### src/rtl/ex_div_unit.sv
// Iterative RV32M divide/remainder unit for the EX stage: restoring radix-2, one quotient bit per cycle.
// Optional macro DIV_FAST_SPECIAL_EN short-circuits divide-by-zero and signed overflow straight to DONE.

package ex_defs_pkg;
  localparam int unsigned DATA_WIDTH = 32;
endpackage

module ex_div_unit
  import ex_defs_pkg::*;
(
  input  logic                  clk,
  input  logic                  rst_n,
  input  logic                  start_i,
  input  logic [1:0]            op_i,
  input  logic [DATA_WIDTH-1:0] rs1_i,
  input  logic [DATA_WIDTH-1:0] rs2_i,
  input  logic                  flush_i,
  output logic                  stall_o,
  output logic                  busy_o,
  output logic                  done_o,
  output logic [DATA_WIDTH-1:0] result_o
);

  localparam int unsigned CNT_W = $clog2(DATA_WIDTH + 1);

  typedef enum logic [1:0] {
    S_IDLE = 2'd0,
    S_BUSY = 2'd1,
    S_DONE = 2'd2
  } state_t;

  state_t                r_state;
  state_t                w_state_nxt;
  logic                  r_busy;
  logic                  r_done;
  logic                  w_busy_nxt;
  logic                  w_done_nxt;
  logic                  w_accept;
  logic                  w_step;
  logic                  w_finish;
  logic                  w_fast_accept;

  logic [1:0]            r_op;
  logic [DATA_WIDTH-1:0] r_dvd;
  logic [DATA_WIDTH-1:0] r_dsr;
  logic [DATA_WIDTH-1:0] r_quot;
  logic [DATA_WIDTH-1:0] r_rem;
  logic                  r_q_neg;
  logic                  r_r_neg;
  logic [CNT_W-1:0]      r_cnt;
  logic [DATA_WIDTH-1:0] r_result;

  logic                  w_signed;
  logic                  w_a_neg;
  logic                  w_b_neg;
  logic [DATA_WIDTH-1:0] w_a_mag;
  logic [DATA_WIDTH-1:0] w_b_mag;
  logic                  w_in_div0;
  logic                  w_special;
  logic [DATA_WIDTH-1:0] w_fast_res;

  logic [DATA_WIDTH:0]   w_rem_sh;
  logic [DATA_WIDTH:0]   w_diff;
  logic                  w_qbit;
  logic [DATA_WIDTH-1:0] w_rem_nxt;
  logic [DATA_WIDTH-1:0] w_quot_nxt;
  logic [DATA_WIDTH-1:0] w_q_fix;
  logic [DATA_WIDTH-1:0] w_r_fix;
  logic [DATA_WIDTH-1:0] w_result_nxt;

  // Operand conditioning at acceptance: DIV/REM (op_i[0]==0) are signed
  assign w_signed  = ~op_i[0];
  assign w_a_neg   = w_signed & rs1_i[DATA_WIDTH-1];
  assign w_b_neg   = w_signed & rs2_i[DATA_WIDTH-1];
  assign w_a_mag   = w_a_neg ? -rs1_i : rs1_i;
  assign w_b_mag   = w_b_neg ? -rs2_i : rs2_i;
  assign w_in_div0 = (rs2_i == '0);

`ifdef DIV_FAST_SPECIAL_EN
  logic w_in_ovf;
  assign w_in_ovf  = w_signed & (rs1_i == {1'b1, {(DATA_WIDTH-1){1'b0}}}) & (&rs2_i);
  assign w_special = w_in_div0 | w_in_ovf;
  assign w_fast_res = op_i[1] ? (w_in_div0 ? rs1_i : '0)
                              : (w_in_div0 ? '1 : {1'b1, {(DATA_WIDTH-1){1'b0}}});
`else
  assign w_special  = 1'b0;
  assign w_fast_res = '0;
`endif

  // One restoring shift-subtract step
  assign w_rem_sh   = {r_rem, r_dvd[DATA_WIDTH-1]};
  assign w_diff     = w_rem_sh - {1'b0, r_dsr};
  assign w_qbit     = ~w_diff[DATA_WIDTH];
  assign w_rem_nxt  = w_qbit ? w_diff[DATA_WIDTH-1:0] : w_rem_sh[DATA_WIDTH-1:0];
  assign w_quot_nxt = {r_quot[DATA_WIDTH-2:0], w_qbit};

  // Sign fixup; a zero divisor never negates the all-ones quotient
  assign w_q_fix      = (r_q_neg & ~r_op[0]) ? -w_quot_nxt : w_quot_nxt;
  assign w_r_fix      = (r_r_neg & ~r_op[0]) ? -w_rem_nxt  : w_rem_nxt;
  assign w_result_nxt = r_op[1] ? w_r_fix : w_q_fix;

  always_comb begin
    w_state_nxt   = r_state;
    w_accept      = 1'b0;
    w_step        = 1'b0;
    w_finish      = 1'b0;
    w_fast_accept = 1'b0;
    case (r_state)
      S_IDLE: begin
        if (start_i && !flush_i) begin
          w_accept = 1'b1;
          if (w_special) begin
            w_fast_accept = 1'b1;
            w_state_nxt   = S_DONE;
          end else begin
            w_state_nxt = S_BUSY;
          end
        end
      end
      S_BUSY: begin
        if (flush_i) begin
          w_state_nxt = S_IDLE;
        end else begin
          w_step = 1'b1;
          if (r_cnt == CNT_W'(1)) begin
            w_finish    = 1'b1;
            w_state_nxt = S_DONE;
          end
        end
      end
      S_DONE:  w_state_nxt = S_IDLE;
      default: w_state_nxt = S_IDLE;
    endcase
    w_busy_nxt = (w_state_nxt == S_BUSY);
    w_done_nxt = (w_state_nxt == S_DONE);
  end

  always_ff @(posedge clk or negedge rst_n) begin
    if (!rst_n) begin
      r_state <= S_IDLE;
      r_busy  <= 1'b0;
      r_done  <= 1'b0;
    end else begin
      r_state <= w_state_nxt;
      r_busy  <= w_busy_nxt;
      r_done  <= w_done_nxt;
    end
  end

  always_ff @(posedge clk or negedge rst_n) begin
    if (!rst_n) begin
      r_op     <= '0;
      r_dvd    <= '0;
      r_dsr    <= '0;
      r_quot   <= '0;
      r_rem    <= '0;
      r_q_neg  <= 1'b0;
      r_r_neg  <= 1'b0;
      r_cnt    <= '0;
      r_result <= '0;
    end else begin
      if (w_accept) begin
        r_op    <= op_i;
        r_dvd   <= w_a_mag;
        r_dsr   <= w_b_mag;
        r_quot  <= '0;
        r_rem   <= '0;
        r_q_neg <= (rs1_i[DATA_WIDTH-1] ^ rs2_i[DATA_WIDTH-1]) & ~w_in_div0;
        r_r_neg <= rs1_i[DATA_WIDTH-1];
        r_cnt   <= CNT_W'(DATA_WIDTH);
      end
      if (w_step) begin
        r_dvd  <= r_dvd << 1;
        r_quot <= w_quot_nxt;
        r_rem  <= w_rem_nxt;
        r_cnt  <= r_cnt - CNT_W'(1);
      end
      if (w_finish) begin
        r_result <= w_result_nxt;
      end
      if (w_fast_accept) begin
        r_result <= w_fast_res;
      end
    end
  end

  // Stall holds the front end from acceptance until the DONE edge
  assign stall_o  = w_accept | (r_state == S_BUSY);
  assign busy_o   = r_busy;
  assign done_o   = r_done;
  assign result_o = r_result;

endmodule

### config.mk
export PLATFORM = asap7
export DESIGN_NAME = ex_div_unit
export DESIGN_NICKNAME = d
export VERILOG_FILES = /design/src/rtl/ex_div_unit.sv
export SDC_FILE = /design/constraint.sdc
export NUM_CORES = 1
export LEC_CHECK = 0
export BUFFER_PORTS_ARGS = -buffer_cell BUFx2_ASAP7_75t_R
export CAP_MARGIN = 20
export CORE_MARGIN = 1
export CORE_UTILIZATION = 45
export CORNER = TC
export CTS_BUF_LIST = BUFx8_ASAP7_75t_R
export DETAILED_ROUTE_END_ITERATION = 8
export PLACE_DENSITY = 0.7
export SETUP_SLACK_MARGIN = 50.0
export SYNTH_ARGS = -nofsm -noshare
export SYNTH_HDL_FRONTEND = slang
export SYNTH_SLANG_ARGS = --single-unit
### constraint.sdc
# times in ps, capacitances in fF
create_clock -name clk -period 780 [get_ports clk]
set_input_delay 117 -clock clk [delete_from_list [all_inputs] [get_ports clk]]
set_output_delay 117 -clock clk [all_outputs]
set_load 3 [all_outputs]
==> results.py, run 1 <==
metrics = {
    "outcome": {
        "status": "finished clean",
    },
    "routing": {
        "firstDrtPassIters": 4,
        "drt-vias-per-instance": 8.16,
        "drc": 0,
        "drt-total-wl_mm": 4.82,
        "vias": 15700,
        "wl_per_cell_um": 2.50,
        "first_iter_violations": 396,
        "drt.antenna.violating_nets": 0,
    },
    "global_route": {
        "grt_pass1_wl_mm": 7.48,
        "gr-usage-all-layers": 0.103,
        "grt_pass1_vias": 14000,
        "grtUsagem2": 0.253,
        "grt_overflow": 0,
        "gr-usage-m3": 0.200,
        "grt_max_degree": 94,
        "top_usage_layer": "M2",
        "m4_usage": 0.0297,
    },
    "timing": {
        "whs_ps": 58.3,
        "rsz0062_at_grt": "no",
        "clock.fmax_ghz": 1.40,
        "hold_viol": 0,
        "fin_skew_ps": 7.97,
        "maxSlewHeadroom": 0.174,
        "setup_slack_ps": 68.2,
        "maxSlewViolCount": 0,
        "setup_viol": 0,
        "layout_min_cycle_time_ps": 712,
        "setup_tns_ps": 0,
        "min_period_over_period": 0.913,
        "worst_slew_pin_slew_ps": 264,
    },
    "clock_network": {
        "clockBufferDepth": 2,
        "clk_latency_ps": 71,
        "cts_inserted_buffers": 17,
        "htreeDepth": 4,
        "postCtsHoldBufs": 0,
        "clk_pin_slew_worst_paths_ps": 18,
        "cts_setup_buffers": 0,
        "clkSinkCount": 171,
        "cts-resized-gates": 0,
        "cts_root_buffer": "BUFx8",
        "cts_tree": "done",
    },
    "synthesis": {
        "synthTopCellsByArea": "DFFASRHQNx1 (31%), XNOR2x2 (8.8%), OAI22x1 (5.9%), AO21x1 (5.3%), OA21x2 (5.2%)",
        "synth_cells": 1535,
        "synth_most_common_cell": "DFFASRHQNx1",
        "netlist.area_leader.share": 0.307,
        "synthesis.area_um2": 211,
        "synth_area_per_cell_um2": 0.137,
        "yosys-top-cells-count": "DFFASRHQNx1 (171), AO21x1 (127), XNOR2x2 (116)",
        "synth_cell_types": 38,
        "ys_ff_latch": 171,
        "synth-async-reset-ratio": 1.00,
        "yosysTopAreaCell": "DFFASRHQNx1",
        "ys_seq_area_frac": 0.307,
        "synth-main-ff-cell": "DFFASRHQNx1",
        "ys_warn_count": 1,
    },
    "setup_path": {
        "start_kind": "register",
        "cp.arrival_ps": 761,
        "crit_fanout": 13,
        "slowest_delay_ps": 87,
        "crit_slowest_cell": "AOI221x1",
        "worstPathCellList": "INVx1, AND2x2, FAx1, MAJx2, MAJx2, AO21x1, AO221x1, AOI221x1, BUFx3, OA22x2, AOI21x1, AND5x1, AND4x1, AND2x2, AND4x1, OR3x1",
        "end_kind": "register",
        "setup.worst_path.class": "register to register",
        "critPathRequiredTime_ps": 829,
    },
    "floorplanning": {
        "io_pins": 105,
        "initial_core_util": 0.458,
        "coreArea_um2": 461,
        "die_area_um2": 559,
        "rows": 79,
        "die_h_um": 23.6,
        "die_width_um": 23.6,
    },
    "power": {
        "powerDensity_nw_per_um2": 5210,
        "p_clk_frac": 0.155,
        "seq_power_share": 0.283,
        "power_frac_comb": 0.562,
        "p_leak_nw": 188,
        "peakVddDrop_uv": 2160,
        "p_sw_mw": 0.516,
        "p_int_mw": 0.684,
        "swShare": 0.430,
    },
    "place": {
        "dp_hpwl_mm": 3.69,
        "place_ws_ps": 78.3,
        "gp_congestion": 0.611,
        "dp.cells": 1894,
        "numPortBuffers": 104,
    },
    "layout": {
        "fin_nets": 1827,
        "antenna_cells": 0,
        "area_growth_pct": 9.30,
        "fillerInstances": 2405,
        "utilization": 0.500,
        "drive_gt1_frac": 0.371,
        "stdcell_count": 1927,
    },
    "job": {
        "cap_violations": 0,
    },
    "hold_path": {
        "hp-class": "register to register",
    },
}
[stage by stage]
| stage | total power, mW | instance area [um^2] |
|---|---|---|
| CTS | 1.20 | 230 |
| global route | 1.24 | 230 |
| detailed placement | 1.01 | 226 |
| finish | 1.20 | 230 |
| global placement | 1.01 | 226 |
| floorplan | 0.916 | 218 |
[critical path: cells and delay by family (launching register included)]
family / cells / cell delay [ps]
AOI/OAI and AO/OA: 5 / 251
adders and majority gates: 3 / 94
buffers and inverters: 2 / 72
DFF: 1 / 71
and+or+nand+nor: 6 / 195
[cell families (layout without fill, tap and decap cells)]
group | Yosys count | count (layout) | share of synthesized area
AO/OA/AOI/OAI | 529 | 529 | 0.302
XOR/XNOR | 166 | 166 | 0.126
adder cells (fa/ha/maj) | 11 | 11 | 0.00719
buffers and inverters | 191 | 255 | 0.0518
flip-flops | 171 | 171 | 0.307
other | 1 | 171 | 0.000207
AND/OR/NAND/NOR | 466 | 466 | 0.205
[state kept, by name, summed over array words and instances, names as in the netlist]
signal and flops:
r_rem 32, r_op 2, r_cnt 6, r_state 1
result_o 32, r_quot 31, r_q_neg 1, r_dvd 32
r_r_neg 1, done_o 1, r_dsr 32
[path summary, 6_finish.rpt]
| check | slack [ps] | cells past startpoint | endpoint | from |
|---|---|---|---|---|
| worst max register to register | 68 | 16 | result_o[28] | r_dsr[0] |
| worst min register to register | 58 | 1 | r_q_neg | r_q_neg |
| min in group asynchronous | 59 | 1 | r_rem[22] | rst_n |
| max in group asynchronous | 587 | 2 | r_dvd[5] | rst_n |
| worst max-delay path | 68 | 16 | result_o[28] | r_dsr[0] |
| worst min-delay path | 58 | 1 | r_q_neg | r_q_neg |
[layer usage]
metal / vias up / routed length [um]
M4: 80 / 509
M5: 2 / 111
M7: - / 0
M1: 5799 / -
M6: 0 / 0
M3: 933 / 2330
M2: 8908 / 1870
[final cells by class]
class | count | area (um^2) | share of cell area
repair buffers | 120 | 9.55 | 0.0414
flip-flops and latches | 171 | 64.8 | 0.281
inverters | 103 | 4.51 | 0.0195
clock buffers | 17 | 2.97 | 0.0129
clock inverters | 15 | 1.46 | 0.00633
tie cells | 171 | 7.48 | 0.0325
well taps | 158 | 4.61 | 0.0200
multi-input cells | 1172 | 135 | 0.586
[power by group through the flow]
stage | clock, mW | combinational (mW) | sequential, mW
2_1_floorplan | 0 | 0.594 | 0.322
3_3_place_gp | 0 | 0.664 | 0.344
3_5_place_dp | 0 | 0.669 | 0.344
4_1_cts | 0.188 | 0.671 | 0.339
5_1_grt | 0.195 | 0.703 | 0.343
6_report | 0.186 | 0.674 | 0.339
[cells in the final DEF, fill, tap and decap left out, types with 17 or more instances in the layout]
| master | synthesis | routed |
|---|---|---|
| NAND2x1 | 97 | 97 |
| DFFASRHQNx1 | 171 | 171 |
| AO21x1 | 127 | 127 |
| XNOR2x2 | 116 | 116 |
| AO221x1 | 17 | 17 |
| AOI21x1 | 38 | 38 |
| AND2x2 | 103 | 103 |
| OAI21x1 | 22 | 22 |
| OR2x2 | 39 | 39 |
| AND3x1 | 70 | 70 |
| OA21x2 | 107 | 107 |
| NOR2x1 | 19 | 19 |
| BUFx2 | 88 | 103 |
| OA211x2 | 50 | 50 |
| BUFx8 | 0 | 17 |
| INVx1 | 103 | 107 |
| AND4x1 | 33 | 33 |
| OR3x1 | 54 | 54 |
| OAI22x1 | 85 | 85 |
| TIEHIx1 | 1 | 171 |
| XOR2x2 | 50 | 50 |
| AO22x1 | 23 | 23 |
Note: power is estimated with default switching activity, not from simulation.
==> run 2: changes to the inputs <==
--- a/config.mk
+++ b/config.mk
@@ -10,7 +10,6 @@
 export CORE_MARGIN = 1
 export CORE_UTILIZATION = 45
 export CORNER = TC
-export CTS_BUF_LIST = BUFx8_ASAP7_75t_R
 export DETAILED_ROUTE_END_ITERATION = 8
 export PLACE_DENSITY = 0.7
 export SETUP_SLACK_MARGIN = 50.0
==> constraint.sdc (replaced) <==
# times in ps, capacitances in fF
create_clock -name clk -period 780 [get_ports clk]
set_input_delay 117 -clock clk [delete_from_list [all_inputs] [get_ports clk]]
set_output_delay 117 -clock clk [all_outputs]
set_load 5 [all_outputs]
==> run 2 against run 1 <==
  * Clock skew up 15 ps
  * Sequential share of layout area down 0.39 points
  * Maximum frequency about the same
  * Clock power up 54%
  * Sequential power about the same
  * Sequential cell count unchanged
  * Core utilization up 0.70 points
  * Critical path depth down 1
  * Cell count up 0.21%
  * Register-to-register slack about the same
  * Critical endpoint unchanged
==> results.py, run 2 (same netlist as run 1, synthesis figures left out) <==
metrics = {
    "outcome": {
        "status": "finished clean",
    },
    "clock_network": {
        "htreeDepth": 4,
        "clk_latency_ps": 94,
        "cts_root_buffer": "BUFx8",
        "cts_tree": "done",
        "clockBufferDepth": 2,
        "cts_inserted_buffers": 17,
        "postCtsHoldBufs": 0,
        "clkSinkCount": 171,
        "clk_pin_slew_worst_paths_ps": 15,
    },
    "place": {
        "numPortBuffers": 104,
        "dp_hpwl_mm": 3.69,
        "gp_congestion": 0.611,
        "place_ws_ps": 78.3,
    },
    "setup_path": {
        "crit_end": "result_o[28]",
        "r2r-start": "r_dsr[0]",
        "r2r_cells": 15,
        "setup.worst_path.class": "register to register",
        "end_kind": "register",
        "crit_fanout": 11,
        "crit_start": "r_dsr[0]",
        "critPathRequiredTime_ps": 838,
        "rrSetupSlack_ps": 69,
        "start_kind": "register",
        "cp.arrival_ps": 769,
        "worstReg2RegEnd": "result_o[28]",
    },
    "power": {
        "totalPowerFinal_mw": 1.32,
        "powerDensity_nw_per_um2": 5630,
        "peakVddDrop_uv": 2440,
        "p_leak_nw": 194,
    },
    "timing": {
        "fin_skew_ps": 23.4,
        "hold_viol": 0,
        "clock.fmax_ghz": 1.41,
        "worst_slew_pin_slew_ps": 257,
        "maxSlewHeadroom": 0.198,
        "setup_viol": 0,
        "rsz0062_at_grt": "no",
        "maxSlewViolCount": 0,
        "setup_slack_ps": 68.6,
        "min_period_over_period": 0.912,
        "layout_min_cycle_time_ps": 711,
        "setup_tns_ps": 0,
    },
    "floorplanning": {
        "io_pins": 105,
        "die_width_um": 23.6,
        "initial_core_util": 0.458,
        "coreArea_um2": 461,
        "die_area_um2": 559,
        "rows": 79,
        "die_h_um": 23.6,
    },
    "global_route": {
        "grt_overflow": 0,
        "grt_pass1_wl_mm": 7.50,
        "grt_pass1_vias": 14000,
        "gr-usage-all-layers": 0.104,
        "grt_max_degree": 94,
    },
    "routing": {
        "vias": 15700,
        "drt.antenna.violating_nets": 0,
        "drt-vias-per-instance": 8.14,
        "first_iter_violations": 448,
        "drt-total-wl_mm": 4.82,
        "firstDrtPassIters": 4,
        "drc": 0,
        "wl_per_cell_um": 2.50,
    },
    "layout": {
        "antenna_cells": 0,
        "fin_nets": 1831,
        "fillerInstances": 2386,
        "multiInputGateArea_um2": 135,
        "seq_area_um2": 64.8,
        "area_growth_pct": 10.8,
        "drive_gt1_frac": 0.375,
        "final_cell_mix": "DFFASRHQNx1 (171), TIEHIx1 (171), AO21x1 (127)",
        "utilization": 0.507,
    },
    "hold_path": {
        "hp-class": "input port to async pin",
    },
    "job": {
        "cap_violations": 0,
    },
}
-- run 2: cell count changes in the layout (fill, tap and decap cells not counted), moves of 2 or more --
cell	previous run	this run
INVx1	107	103
BUFx10	0	2
INVx2	2	0
BUFx16f	0	16
BUFx2	103	107
BUFx6f	3	5
BUFx8	17	1
BUFx3	12	14
-- run 2: per-layer routing --
metal	GRT usage	wire length (um)	part of all wire
M2	0.255	1870	0.39
M6	0	0	0
M5	0.0250	115	0.024
M7	0	0	0
M3	0.201	2340	0.48
M4	0.0275	495	0.10
-- run 2: layout make-up --
class                           instances  area share
Multi-Input combinational cell       1172       0.578
Inverter                              103      0.0193
Tie cell                              171      0.0320
Tap cell                              158      0.0197
Clock inverter                          9     0.00499
Timing Repair Buffer                  124      0.0429
Sequential cell                       171       0.277
Clock buffer                           23      0.0257
-- run 2: how the worst min path moves through the flow --
stage	endpoint	cells past startpoint
after global routing	r_dsr[14]	1
after CTS	r_dvd[0]	2
after detailed placement	result_o[0]	1
after floorplan	result_o[1]	1
final	r_dsr[14]	1
after global placement	result_o[5]	1
-- run 2: worst max-delay path: stages, from the launching register on --
cell	delay [ps]
DFFASRHQNx1	70
INVx1	20
AND2x2	25
FAx1	31
MAJx2	36
MAJx2	27
AO21x1	31
AO221x1	59
AOI221x1	64
NAND2x1	84
AO21x1	56
AND5x1	53
AND4x1	39
AND2x2	27
AND4x1	30
OR3x1	17
-- run 2: repair_timing --
| action | 4_1_cts | 5_1_grt |
|---|---|---|
| setup buffers | 0 | 4 |
| setup endpoints to repair | 0 | 13 |
| gates resized for setup | 0 | 1 |
-- run 2: metrics by stage --
| step | instance area, um^2 | hold WS, ps | instances |
|---|---|---|---|
| 2_1_floorplan | 218 | 56.0 | 1705 |
| 3_3_place_gp | 226 | 58.5 | 1894 |
| 3_5_place_dp | 226 | 59.1 | 1894 |
| 4_1_cts | 233 | 57.7 | 1926 |
| 5_1_grt | 234 | 35.0 | 1931 |
| 6_report | 234 | 37.6 | 1931 |
-- run 2: report_power, final --
part | switching [mW] | total (mW) | internal [mW]
logic | 0.354 | 0.689 | 0.335
clock network | 0.118 | 0.286 | 0.168
registers | 0.0685 | 0.341 | 0.272
==> run 3: changes to the inputs <==
--- a/config.mk
+++ b/config.mk
@@ -11,7 +11,6 @@
 export CORE_UTILIZATION = 45
 export CORNER = TC
 export DETAILED_ROUTE_END_ITERATION = 8
-export PLACE_DENSITY = 0.7
 export SETUP_SLACK_MARGIN = 50.0
 export SYNTH_ARGS = -nofsm -noshare
 export SYNTH_HDL_FRONTEND = slang
==> run 3 against run 2 <==
  * Worst setup slack better by 3.0 ps
  * Maximum frequency up 0.42%
  * Critical endpoint is now result_o[30]
  * Combinational power barely moved
  * Wire length increased by 4.1%
  * Largest power group unchanged
  * Sequential cell count unchanged
  * Global-route usage increased by 0.51 points
  * Design area decreased by 0.21%
  * Sequential share of layout area up 0.059 points
  * Power decreased by 0.12%
==> results.py, run 3 (same netlist as run 1, synthesis figures left out) <==
metrics = {
    "floorplanning": {
        "io_pins": 105,
        "die_h_um": 23.6,
        "coreArea_um2": 461,
        "die_area_um2": 559,
        "rows": 79,
        "die_width_um": 23.6,
        "initial_core_util": 0.458,
    },
    "clock_network": {
        "cts_root_buffer": "BUFx8",
        "cts_inserted_buffers": 17,
        "postCtsHoldBufs": 0,
        "htreeDepth": 4,
        "clockBufferDepth": 2,
        "clk_pin_slew_worst_paths_ps": 14,
        "cts_setup_buffers": 0,
        "clkSinkCount": 171,
        "clk_latency_ps": 85,
        "cts_tree": "done",
        "cts-resized-gates": 0,
    },
    "routing": {
        "vias": 15700,
        "first_iter_violations": 466,
        "drc": 0,
        "drt-total-wl_mm": 5.02,
        "wl_per_cell_um": 2.60,
        "drt-vias-per-instance": 8.13,
        "drt.antenna.violating_nets": 0,
        "firstDrtPassIters": 4,
    },
    "power": {
        "p_int_mw": 0.773,
        "seq_power_share": 0.259,
        "p_sw_mw": 0.542,
        "power_frac_comb": 0.522,
        "powerDensity_nw_per_um2": 5640,
        "peakVddDrop_uv": 3040,
        "totalPowerFinal_mw": 1.31,
        "swShare": 0.412,
        "p_leak_nw": 193,
        "p_clk_frac": 0.219,
    },
    "timing": {
        "rsz0062_at_grt": "no",
        "min_period_over_period": 0.908,
        "whs_ps": 32.2,
        "clock.fmax_ghz": 1.41,
        "worst_slew_pin_slew_ps": 250,
        "setup_slack_ps": 71.5,
        "layout_min_cycle_time_ps": 708,
        "hold_viol": 0,
        "setup_viol": 0,
        "maxSlewHeadroom": 0.218,
        "fin_skew_ps": 10.7,
        "setup_tns_ps": 0,
        "maxSlewViolCount": 0,
    },
    "layout": {
        "area_growth_pct": 10.6,
        "fillerInstances": 2485,
        "final_cell_mix": "DFFASRHQNx1 (171), TIEHIx1 (171), AO21x1 (127)",
        "drive_gt1_frac": 0.374,
        "antenna_cells": 0,
        "fin_nets": 1829,
        "design_area_um2": 233,
    },
    "global_route": {
        "grt_pass1_wl_mm": 7.69,
        "gr-usage-all-layers": 0.109,
        "grt_pass1_vias": 13800,
        "grt_overflow": 0,
        "grt_max_degree": 114,
    },
    "setup_path": {
        "end_kind": "register",
        "crit_fanout": 12,
        "cp.arrival_ps": 767,
        "start_kind": "register",
        "critPathRequiredTime_ps": 839,
        "setup.worst_path.class": "register to register",
    },
    "place": {
        "dp_hpwl_mm": 3.88,
        "numPortBuffers": 104,
        "placed_area_um2": 226,
        "place_ws_ps": 83.3,
        "gp_congestion": 0.599,
    },
    "outcome": {
        "status": "finished clean",
    },
    "hold_path": {
        "hp-class": "input port to async pin",
    },
    "job": {
        "cap_violations": 0,
    },
}
==> run 3: power groups by stage <==
stage	Combinational, mW	Sequential, mW	Clock, mW
after detailed placement	0.683	0.344	0
final	0.686	0.341	0.288
after global placement	0.681	0.344	0
after CTS	0.684	0.340	0.293
after global routing	0.714	0.345	0.302
after floorplan	0.604	0.322	0
==> run 3: final timing paths <==
check                            startpoint      endpoint  slack (ps)  cells past startpoint
worst max-delay path               r_dsr[0]  result_o[30]          72                     16
worst min-delay path                  rst_n     r_dvd[17]          32                      1
worst max register to register     r_dsr[0]  result_o[30]          72                     16
worst min register to register  result_o[5]   result_o[5]          58                      1
max in group asynchronous             rst_n     r_rem[11]         586                      2
min in group clk                result_o[5]   result_o[5]          58                      1
==> run 3: area by class of cell <==
class	instances	area [um^2]	area share
tie cells	171	7.48	0.0321
clock buffers	23	6.11	0.0262
multi-input cells	1172	135	0.579
flip-flops and latches	171	64.8	0.278
repair buffers	122	9.26	0.0397
inverters	103	4.51	0.0193
clock inverters	9	1.34	0.00575
well taps	158	4.61	0.0198
==> run 3: worst max-delay path: stages, from the launching register on <==
cell,delay [ps]
DFFASRHQNx1,72
INVx1,21
AND2x2,25
FAx1,24
MAJx2,40
MAJx2,31
AO21x1,33
AO221x1,58
AOI221x1,79
BUFx3,48
AND5x1,43
AO21x1,41
AND2x2,35
AND4x1,39
AND5x1,43
OR2x2,21
OA31x2,25
==> run 3: metal layers <==
| metal | track usage | vias up | wire length [um] |
|---|---|---|---|
| M2 | 0.273 | 8954 | 2080 |
| M5 | 0.0239 | 0 | 99 |
| M1 | - | 5803 | - |
| M3 | 0.209 | 855 | 2390 |
| M4 | 0.0277 | 68 | 455 |
| M6 | 0 | 0 | 0 |
| M7 | 0 | - | 0 |
==> run 3: stage by stage <==
step / util / instances
finish: 0.506 / 1929
global route: 0.506 / 1929
CTS: 0.506 / 1929
detailed placement: 0.490 / 1897
global placement: 0.490 / 1897
floorplan: - / 1705
